File: src/rtl/alu_md.sv
// alu_md: EX-stage ALU with registered single-cycle ops and iterative mul/div into HI/LO.
// Optional early multiply exit on exhausted multiplier: define ALU_MD_EARLY_OUT_EN.
module alu_md #(
    parameter int WIDTH = 32,
    localparam int SHW = $clog2(WIDTH)
) (
    input  logic             clk,
    input  logic             rst,
    input  logic             in_valid,
    output logic             in_ready,
    input  logic [3:0]       op,
    input  logic [WIDTH-1:0] busA,
    input  logic [WIDTH-1:0] busB,
    input  logic [SHW-1:0]   s,
    input  logic             flush,
    output logic             out_valid,
    output logic [WIDTH-1:0] ALUout,
    output logic [WIDTH-1:0] hi,
    output logic [WIDTH-1:0] lo,
    output logic             dz
);

    localparam logic [3:0] OP_ADD   = 4'd0;
    localparam logic [3:0] OP_SUB   = 4'd1;
    localparam logic [3:0] OP_OR    = 4'd2;
    localparam logic [3:0] OP_AND   = 4'd3;
    localparam logic [3:0] OP_NOR   = 4'd4;
    localparam logic [3:0] OP_SLL   = 4'd5;
    localparam logic [3:0] OP_SRL   = 4'd6;
    localparam logic [3:0] OP_SRA   = 4'd7;
    localparam logic [3:0] OP_SLT   = 4'd8;
    localparam logic [3:0] OP_SLTU  = 4'd9;
    localparam logic [3:0] OP_MULTU = 4'd10;
    localparam logic [3:0] OP_MULT  = 4'd11;
    localparam logic [3:0] OP_DIVU  = 4'd12;
    localparam logic [3:0] OP_DIV   = 4'd13;
    localparam logic [3:0] OP_MFHI  = 4'd14;
    localparam logic [3:0] OP_MFLO  = 4'd15;

    localparam logic [SHW-1:0] LAST = SHW'(WIDTH - 1);

    typedef enum logic [1:0] {
        IDLE,
        MUL,
        DIV,
        FIX
    } state_t;

    state_t state, state_nxt;

    logic [SHW-1:0]     cnt;
    logic [2*WIDTH-1:0] acc;
    logic [2*WIDTH-1:0] mcand;
    logic [WIDTH-1:0]   opb;
    logic [WIDTH-1:0]   a_raw;
    logic               is_div;
    logic               qneg;
    logic               rneg;
    logic               dzf;

    logic               accept;
    logic               start;
    logic               is_mul_op;
    logic               is_div_op;
    logic               sgn;
    logic [WIDTH-1:0]   mag_a;
    logic [WIDTH-1:0]   mag_b;
    logic [WIDTH-1:0]   res;
    logic               mul_done;
    logic               mul_skip;

    logic [WIDTH:0]     r2;
    logic               ge;
    logic [WIDTH-1:0]   diff;

    logic [2*WIDTH-1:0] prod;
    logic [WIDTH-1:0]   quo;
    logic [WIDTH-1:0]   rem;
    logic [WIDTH-1:0]   fix_hi;
    logic [WIDTH-1:0]   fix_lo;

    assign in_ready  = (state == IDLE);
    assign accept    = in_valid && in_ready;
    assign start     = accept && !flush;
    assign is_mul_op = (op == OP_MULTU) || (op == OP_MULT);
    assign is_div_op = (op == OP_DIVU) || (op == OP_DIV);
    assign sgn       = (op == OP_MULT) || (op == OP_DIV);
    assign mag_a     = (sgn && busA[WIDTH-1]) ? -busA : busA;
    assign mag_b     = (sgn && busB[WIDTH-1]) ? -busB : busB;

`ifdef ALU_MD_EARLY_OUT_EN
    // Stop once no set multiplier bits remain above the one being consumed.
    assign mul_done = (cnt == LAST) || (opb[WIDTH-1:1] == '0);
    assign mul_skip = (mag_b == '0);
`else
    assign mul_done = (cnt == LAST);
    assign mul_skip = 1'b0;
`endif

    // Restoring divide step: partial remainder in acc upper half, dividend bits shift out of lower half.
    assign r2   = {acc[2*WIDTH-1:WIDTH], acc[WIDTH-1]};
    assign ge   = (r2 >= {1'b0, opb});
    assign diff = r2[WIDTH-1:0] - opb;

    always_comb begin
        res = '0;
        case (op)
            OP_ADD:  res = busA + busB;
            OP_SUB:  res = busA - busB;
            OP_OR:   res = busA | busB;
            OP_AND:  res = busA & busB;
            OP_NOR:  res = ~(busA | busB);
            OP_SLL:  res = busB << s;
            OP_SRL:  res = busB >> s;
            OP_SRA:  res = $signed(busB) >>> s;
            OP_SLT:  res = {{(WIDTH-1){1'b0}}, $signed(busA) < $signed(busB)};
            OP_SLTU: res = {{(WIDTH-1){1'b0}}, busA < busB};
            OP_MFHI: res = hi;
            OP_MFLO: res = lo;
            default: res = '0;
        endcase
    end

    always_comb begin
        prod   = qneg ? -acc : acc;
        quo    = qneg ? -acc[WIDTH-1:0] : acc[WIDTH-1:0];
        rem    = rneg ? -acc[2*WIDTH-1:WIDTH] : acc[2*WIDTH-1:WIDTH];
        fix_hi = prod[2*WIDTH-1:WIDTH];
        fix_lo = prod[WIDTH-1:0];
        if (is_div) begin
            if (dzf) begin
                fix_hi = a_raw;
                fix_lo = '1;
            end else begin
                fix_hi = rem;
                fix_lo = quo;
            end
        end
    end

    always_comb begin
        state_nxt = state;
        unique case (state)
            IDLE: begin
                if (start && is_mul_op) begin
                    state_nxt = mul_skip ? FIX : MUL;
                end else if (start && is_div_op) begin
                    state_nxt = DIV;
                end
            end
            MUL: begin
                if (flush) begin
                    state_nxt = IDLE;
                end else if (mul_done) begin
                    state_nxt = FIX;
                end
            end
            DIV: begin
                if (flush) begin
                    state_nxt = IDLE;
                end else if (cnt == LAST) begin
                    state_nxt = FIX;
                end
            end
            FIX:     state_nxt = IDLE;
            default: state_nxt = IDLE;
        endcase
    end

    always_ff @(posedge clk) begin
        if (rst) begin
            state <= IDLE;
        end else begin
            state <= state_nxt;
        end
    end

    always_ff @(posedge clk) begin
        if (rst) begin
            out_valid <= 1'b0;
            ALUout    <= '0;
            hi        <= '0;
            lo        <= '0;
            dz        <= 1'b0;
            cnt       <= '0;
            acc       <= '0;
            mcand     <= '0;
            opb       <= '0;
            a_raw     <= '0;
            is_div    <= 1'b0;
            qneg      <= 1'b0;
            rneg      <= 1'b0;
            dzf       <= 1'b0;
        end else begin
            out_valid <= 1'b0;
            unique case (state)
                IDLE: begin
                    if (start) begin
                        cnt <= '0;
                        if (is_mul_op || is_div_op) begin
                            acc    <= is_div_op ? {{WIDTH{1'b0}}, mag_a} : '0;
                            mcand  <= {{WIDTH{1'b0}}, mag_a};
                            opb    <= mag_b;
                            a_raw  <= busA;
                            is_div <= is_div_op;
                            qneg   <= sgn && (busA[WIDTH-1] ^ busB[WIDTH-1]);
                            rneg   <= sgn && busA[WIDTH-1];
                            dzf    <= (busB == '0);
                        end else begin
                            ALUout    <= res;
                            out_valid <= 1'b1;
                            dz        <= 1'b0;
                        end
                    end
                end
                MUL: begin
                    acc   <= acc + (opb[0] ? mcand : '0);
                    mcand <= mcand << 1;
                    opb   <= opb >> 1;
                    cnt   <= cnt + SHW'(1);
                end
                DIV: begin
                    acc <= {ge ? diff : r2[WIDTH-1:0], acc[WIDTH-2:0], ge};
                    cnt <= cnt + SHW'(1);
                end
                FIX: begin
                    if (!flush) begin
                        hi        <= fix_hi;
                        lo        <= fix_lo;
                        ALUout    <= fix_lo;
                        out_valid <= 1'b1;
                        dz        <= is_div && dzf;
                    end
                end
                default: ;
            endcase
        end
    end

endmodule

File: config.mk
export PLATFORM = asap7
export DESIGN_NAME = alu_md
export DESIGN_NICKNAME = d
export VERILOG_FILES = /design/src/rtl/alu_md.sv
export SDC_FILE = /design/constraint.sdc
export NUM_CORES = 2
export LEC_CHECK = 0
export BUFFER_PORTS_ARGS = -buffer_cell BUFx2_ASAP7_75t_R
export CAP_MARGIN = 20
export CORE_ASPECT_RATIO = 2
export CORE_MARGIN = 2
export CORE_UTILIZATION = 50
export CORNER = TC
export DETAILED_ROUTE_END_ITERATION = 12
export PLACE_DENSITY = 0.72
export SLEW_MARGIN = 25
export SYNTH_ARGS = -nofsm -noshare
export SYNTH_HDL_FRONTEND = slang
export SYNTH_SLANG_ARGS = --single-unit
File: constraint.sdc
# times in ps, capacitances in fF
create_clock -name clk -period 698 [get_ports clk]
set_input_delay 139.6 -clock clk [delete_from_list [all_inputs] [get_ports clk]]
set_output_delay 139.6 -clock clk [all_outputs]
set_load 10 [all_outputs]
Yosys cells after proc, flatten, opt, wreduce, memory -nomap -nowiden:

Cells that the tools add are included.

* $add $sub $neg: 10
* magnitude comparators: 3
* equality and inequality tests: 25
* shift operators: 3
* muxes and demuxes: 41
* bitwise logic cells: 5
* reduce and logical (&&, ||, !) cells: 28

Operators by type and width (number)
* 32-bit two-way mux: 15
* 64-bit two-way mux: 6
* 32-bit case mux with 12 select lines: 1
* 64-bit case mux with 3 select lines: 1
* 32-bit negation: 4
* 32-bit case mux with 2 select lines: 2
* 64-bit case mux with 2 select lines: 1
* 64-bit adder: 1
* 32-bit less-than comparator: 2
* 64-bit negation: 1
* 32-bit subtractor: 2
* 33-bit by 32-bit >= comparator with 1-bit output: 1
* 32-bit adder: 1
* 32-bit bitwise AND: 1
* 4-bit equality test (second input constant): 8
* 32-bit logical NOT: 1
* 32-bit NOT: 1
* 32-bit bitwise OR: 1
* 32-bit by 5-bit << shifter with 32-bit output: 1
* 32-bit by 5-bit right shift with 32-bit output: 1
* 32-bit by 5-bit >>> shifter with 32-bit output: 1
* 4-bit by 3-bit equality test with 1-bit output (second input constant): 4
* 5-bit case mux with 2 select lines: 1
* 3-bit AND reduction: 3
* 26 further kinds: 54

* bits in registers: 301
* output and inout bits: 99
* word-level logic and storage cells: 130

Depth between registers and ports, before layout:

* depth in word-level cells: 8
* depth in mapped cells: 22
* depth with buffers taken out: 14

Worst setup path after synthesis:

No wires, ideal clock.

* path type: reg-to-reg
* start: register opb[0]
* end: register acc[58]
* setup time: 19.7 ps
* arrival: 731.8 ps
* data required time: 678.3 ps
* slack: -53.6 ps
* stages on the path, launching flop included: 23
* buffers on the path: 8
* cell sequence: DFFHQNx1 -> BUFx2 -> BUFx3 -> BUFx2 -> BUFx2 -> BUFx3 -> BUFx3 -> BUFx2 -> BUFx2 -> OR3x1 -> INVx1 -> FAx1 -> OR4x1 -> OA21x2 -> AO211x2 -> AO221x1 -> OA211x2 -> OA21x2 -> OAI21x1 -> AO221x1 -> AND5x1 -> AO21x1 -> OA31x2

* longest elaborated chain between the ends: 3
* elaborated cells on any way between the ends: 6
* those cells by class: add/sub (2); order compare (1); mux (3)

RTL lines
* start, declared: line 54 `logic [WIDTH-1:0] opb;`
* start signal, assigned: line 203 `opb <= mag_b;`
* start signal, assigned: line 219 `opb <= opb >> 1;`
* 64-bit two-way mux (tied with other cells): line 217 `acc <= acc + (opb[0] ? mcand : '0);`
* 64-bit adder / 32-bit two-way mux (equally long branches): line 217, 223
* 64-bit case mux with 3 select lines *: line 196 `unique case (state)`
* end signal, assigned: line 201 `acc <= is_div_op ? {{WIDTH{1'b0}}, mag_a} : '0;`
* end signal, assigned: line 217
* end signal, assigned: line 223 `acc <= {ge ? diff : r2[WIDTH-1:0], acc[WIDTH-2:0], ge};`
* end, declared: line 52 `logic [2*WIDTH-1:0] acc;`

Every way passes the cells marked *; elsewhere a longest branch is shown, timed or not.
A chain may end at the register's enable or synchronous reset.

Worst setup path after layout:

* start: register opb[0]
* end: register acc[49]

The elaborated chain is that of the path after synthesis.

==> out/results.ini <==
[power_and_ir_drop]
p_leak_nw = 561
ir_drop_uv = 2010
power_density_nw_per_um2 = 3340

[synthesis]
synth_seq_cells = 301
synth_top_cell_area_share_pct = 15.5
synth_area_um2 = 565
ys_types = 42
synth_area_leaders = DFFHQNx1 16%, XNOR2x2 10%, AO21x1 7.5%, OA211x2 6.3%, BUFx2 6.0%
synth_commonest_cells = 484 x AO21x1, 466 x BUFx2, 364 x XNOR2x2, 342 x AND2x2, 332 x INVx1
synthArstFlopShare_pct = 0
ys_seq_area_share_pct = 15.5
synth_top_area_cell = DFFHQNx1
synth_cells = 4941
synth_ff_type = DFFHQNx1
ys_warn_count = 1
syn_nets = 5022
yosysMostFrequentCell = AO21x1
synth.avg_cell_area_um2 = 0.114

[floorplanning]
fp.dieH_um = 51.5
die-area_um2 = 1430
ios = 176
die_w_um = 27.8
core_um2 = 1120
rows = 175
start_util_pct = 50.4

[drt]
drt_iter0_drc = 1530
route.detailed.drc = 0
vias = 51000
wire_per_inst_um = 4.20
via_per_inst = 9.94
dr.pass1.iters = 5
ant_nets = 0
totalWireLength_mm = 21.5

[setup_path]
timing.critical_path.mode_cell = XNOR2x2
required_ps = 773
crit_type = reg2reg
worst-path-buf-inv = 1
worstPathCellList = BUFx10 > NOR2x1 > XNOR2x2 > AO32x1 > AND3x1 > NAND2x1 > OR2x2 > OA222x2 > AND2x2 > XNOR2x2 > AO221x1 > OA211x2
end_kind = flip-flop
crit_slowest_cell = DFFHQNx3
cp_max_fo = 64
max_stage_delay_ps = 107
worstSetupStartpointType = flip-flop
cp_top_family = simple AND/OR/NAND/NOR gates
worstPathArrival_ps = 696

[placement]
place.gp.congestion = 0.790
place_area_um2 = 563
dp_hpwl_mm = 17.3
place.port_buffers = 175
dp_slack_ps = 55.5

[clock_network]
cts_tree = done
post-cts-setup-buffers = 0
clock_latency_ps = 87
cts.sinks = 301
clock_path_buffers = 3
cts_root_buf = BUFx16f
cts_max_level = 1
ctsResizeCount = 0
clk_pin_slew_ps = 20
postCtsHoldBufs = 0
cts-buffers-inserted = 18

[sta]
hold_viol = 0
finalMaxSlewViolations = 0
clock_skew_ps = 11.6
setup_viol = 0
rsz0062_at_grt = false
max_slew_margin_pct = 20.7
tns_ps = 0
setup_ws_ps = 76.3
fin_crit_ps = 622
worst_pin_slew_ps = 254
max_freq_mhz = 1610
period_share_pct = 89.1

[layout]
n_antenna_cell = 0
design_area_um2 = 574
final_core_util_pct = 51.3
area_growth_pct = 1.68
drive_gt1_share_pct = 42.9
fin_nets = 4846

[outcome]
run_status = finished, final reports clean

[grt]
grt_pass1_vias = 44100
grt_max_degree = 168
overflow = 0
grt_pass1_wl_mm = 29.2
track_usage_pct = 17.1

[flow_run]
maxCapViolCount = 0

[min_path]
hp-class = reg2reg

==> path summary, 6_finish.rpt <==
path | from | to | slack (ps) | cells after the start
worst max register to register | opb[0]$_SDFFE_PP0P_ | acc[49]$_SDFFE_PP0P_ | 76 | 12
worst min-delay path | lo[21]$_SDFFE_PP0P_ | lo[21]$_SDFFE_PP0P_ | 68 | 1
worst max-delay path | opb[0]$_SDFFE_PP0P_ | acc[49]$_SDFFE_PP0P_ | 76 | 12
worst min register to register | lo[21]$_SDFFE_PP0P_ | lo[21]$_SDFFE_PP0P_ | 68 | 1
==> cell type report <==
class	count	area, µm²
repair buffers	274	23.6
inverters	332	14.6
multi-input cells	3838	428
fillers	5987	546
clock buffers	23	8.11
well taps	350	10.2
flip-flops and latches	301	87.8
clock inverters	9	1.75
==> per-layer routing <==
metal  global-route usage, %  vias up  routed length [µm]
M1                         -    17400                   -
M2                      27.0    27700                5110
M3                      38.6     4751               11100
M4                      2.68     1089                2180
M5                      13.9       44                2890
M6                    0.0345       36                  12
M7                      1.24        -                 188
==> layout by cell type, fill, tap and decap left out, types with 28 or more instances in the layout <==
cell,count
AO221x1,133
DFFHQNx1,299
OR3x1,187
OA21x2,278
OAI21x1,104
AO21x1,483
NAND2x1,236
AOI21x1,86
XNOR2x2,364
OR2x2,153
AND2x2,342
OA22x2,28
OAI22x1,46
AOI211x1,40
AO32x1,86
BUFx2,175
MAJx2,85
OA211x2,304
AND4x1,79
OR4x1,55
XOR2x2,86
INVx1,328
NOR2x1,274
BUFx3,76
AND3x1,169
==> cell families (layout without fill, tap and decap cells) <==
kind of cell / after synthesis / count (layout) / share of synthesized area (%)
AO/OA/AOI/OAI: 1730 / 1730 / 35.7
XOR/XNOR: 451 / 451 / 12.8
flip-flops: 301 / 301 / 15.5
buffers and inverters: 802 / 638 / 8.65
AND/OR/NAND/NOR: 1568 / 1568 / 25.2
adder cells (fa/ha/maj): 89 / 89 / 2.12
==> sequential cells by signal, indices dropped and copies added (netlist names) <==
signal / count
dzf: 1
is_div: 1
ALUout: 32
qneg: 1
hi: 32
mcand: 64
acc: 64
cnt: 5
opb: 32
lo: 32
out_valid: 1
a_raw: 32
state: 2
rneg: 1
dz: 1
==> metrics by stage <==
step / instances / hold slack [ps] / total power, W
2_1_floorplan: 4941 / 59.3 / 0.00130
3_3_place_gp: 5093 / 67.1 / 0.00142
3_5_place_dp: 5093 / 66.9 / 0.00143
4_1_cts: 5125 / 67.3 / 0.00190
5_1_grt: 5127 / 71.0 / 0.00194
6_report: 5127 / 67.7 / 0.00192
==> report_power, final <==
group          internal [W]  switching, W
clock              0.000270      0.000219
sequential         0.000539     0.0000456
combinational      0.000398      0.000449
(Power assumes the default switching activity.)
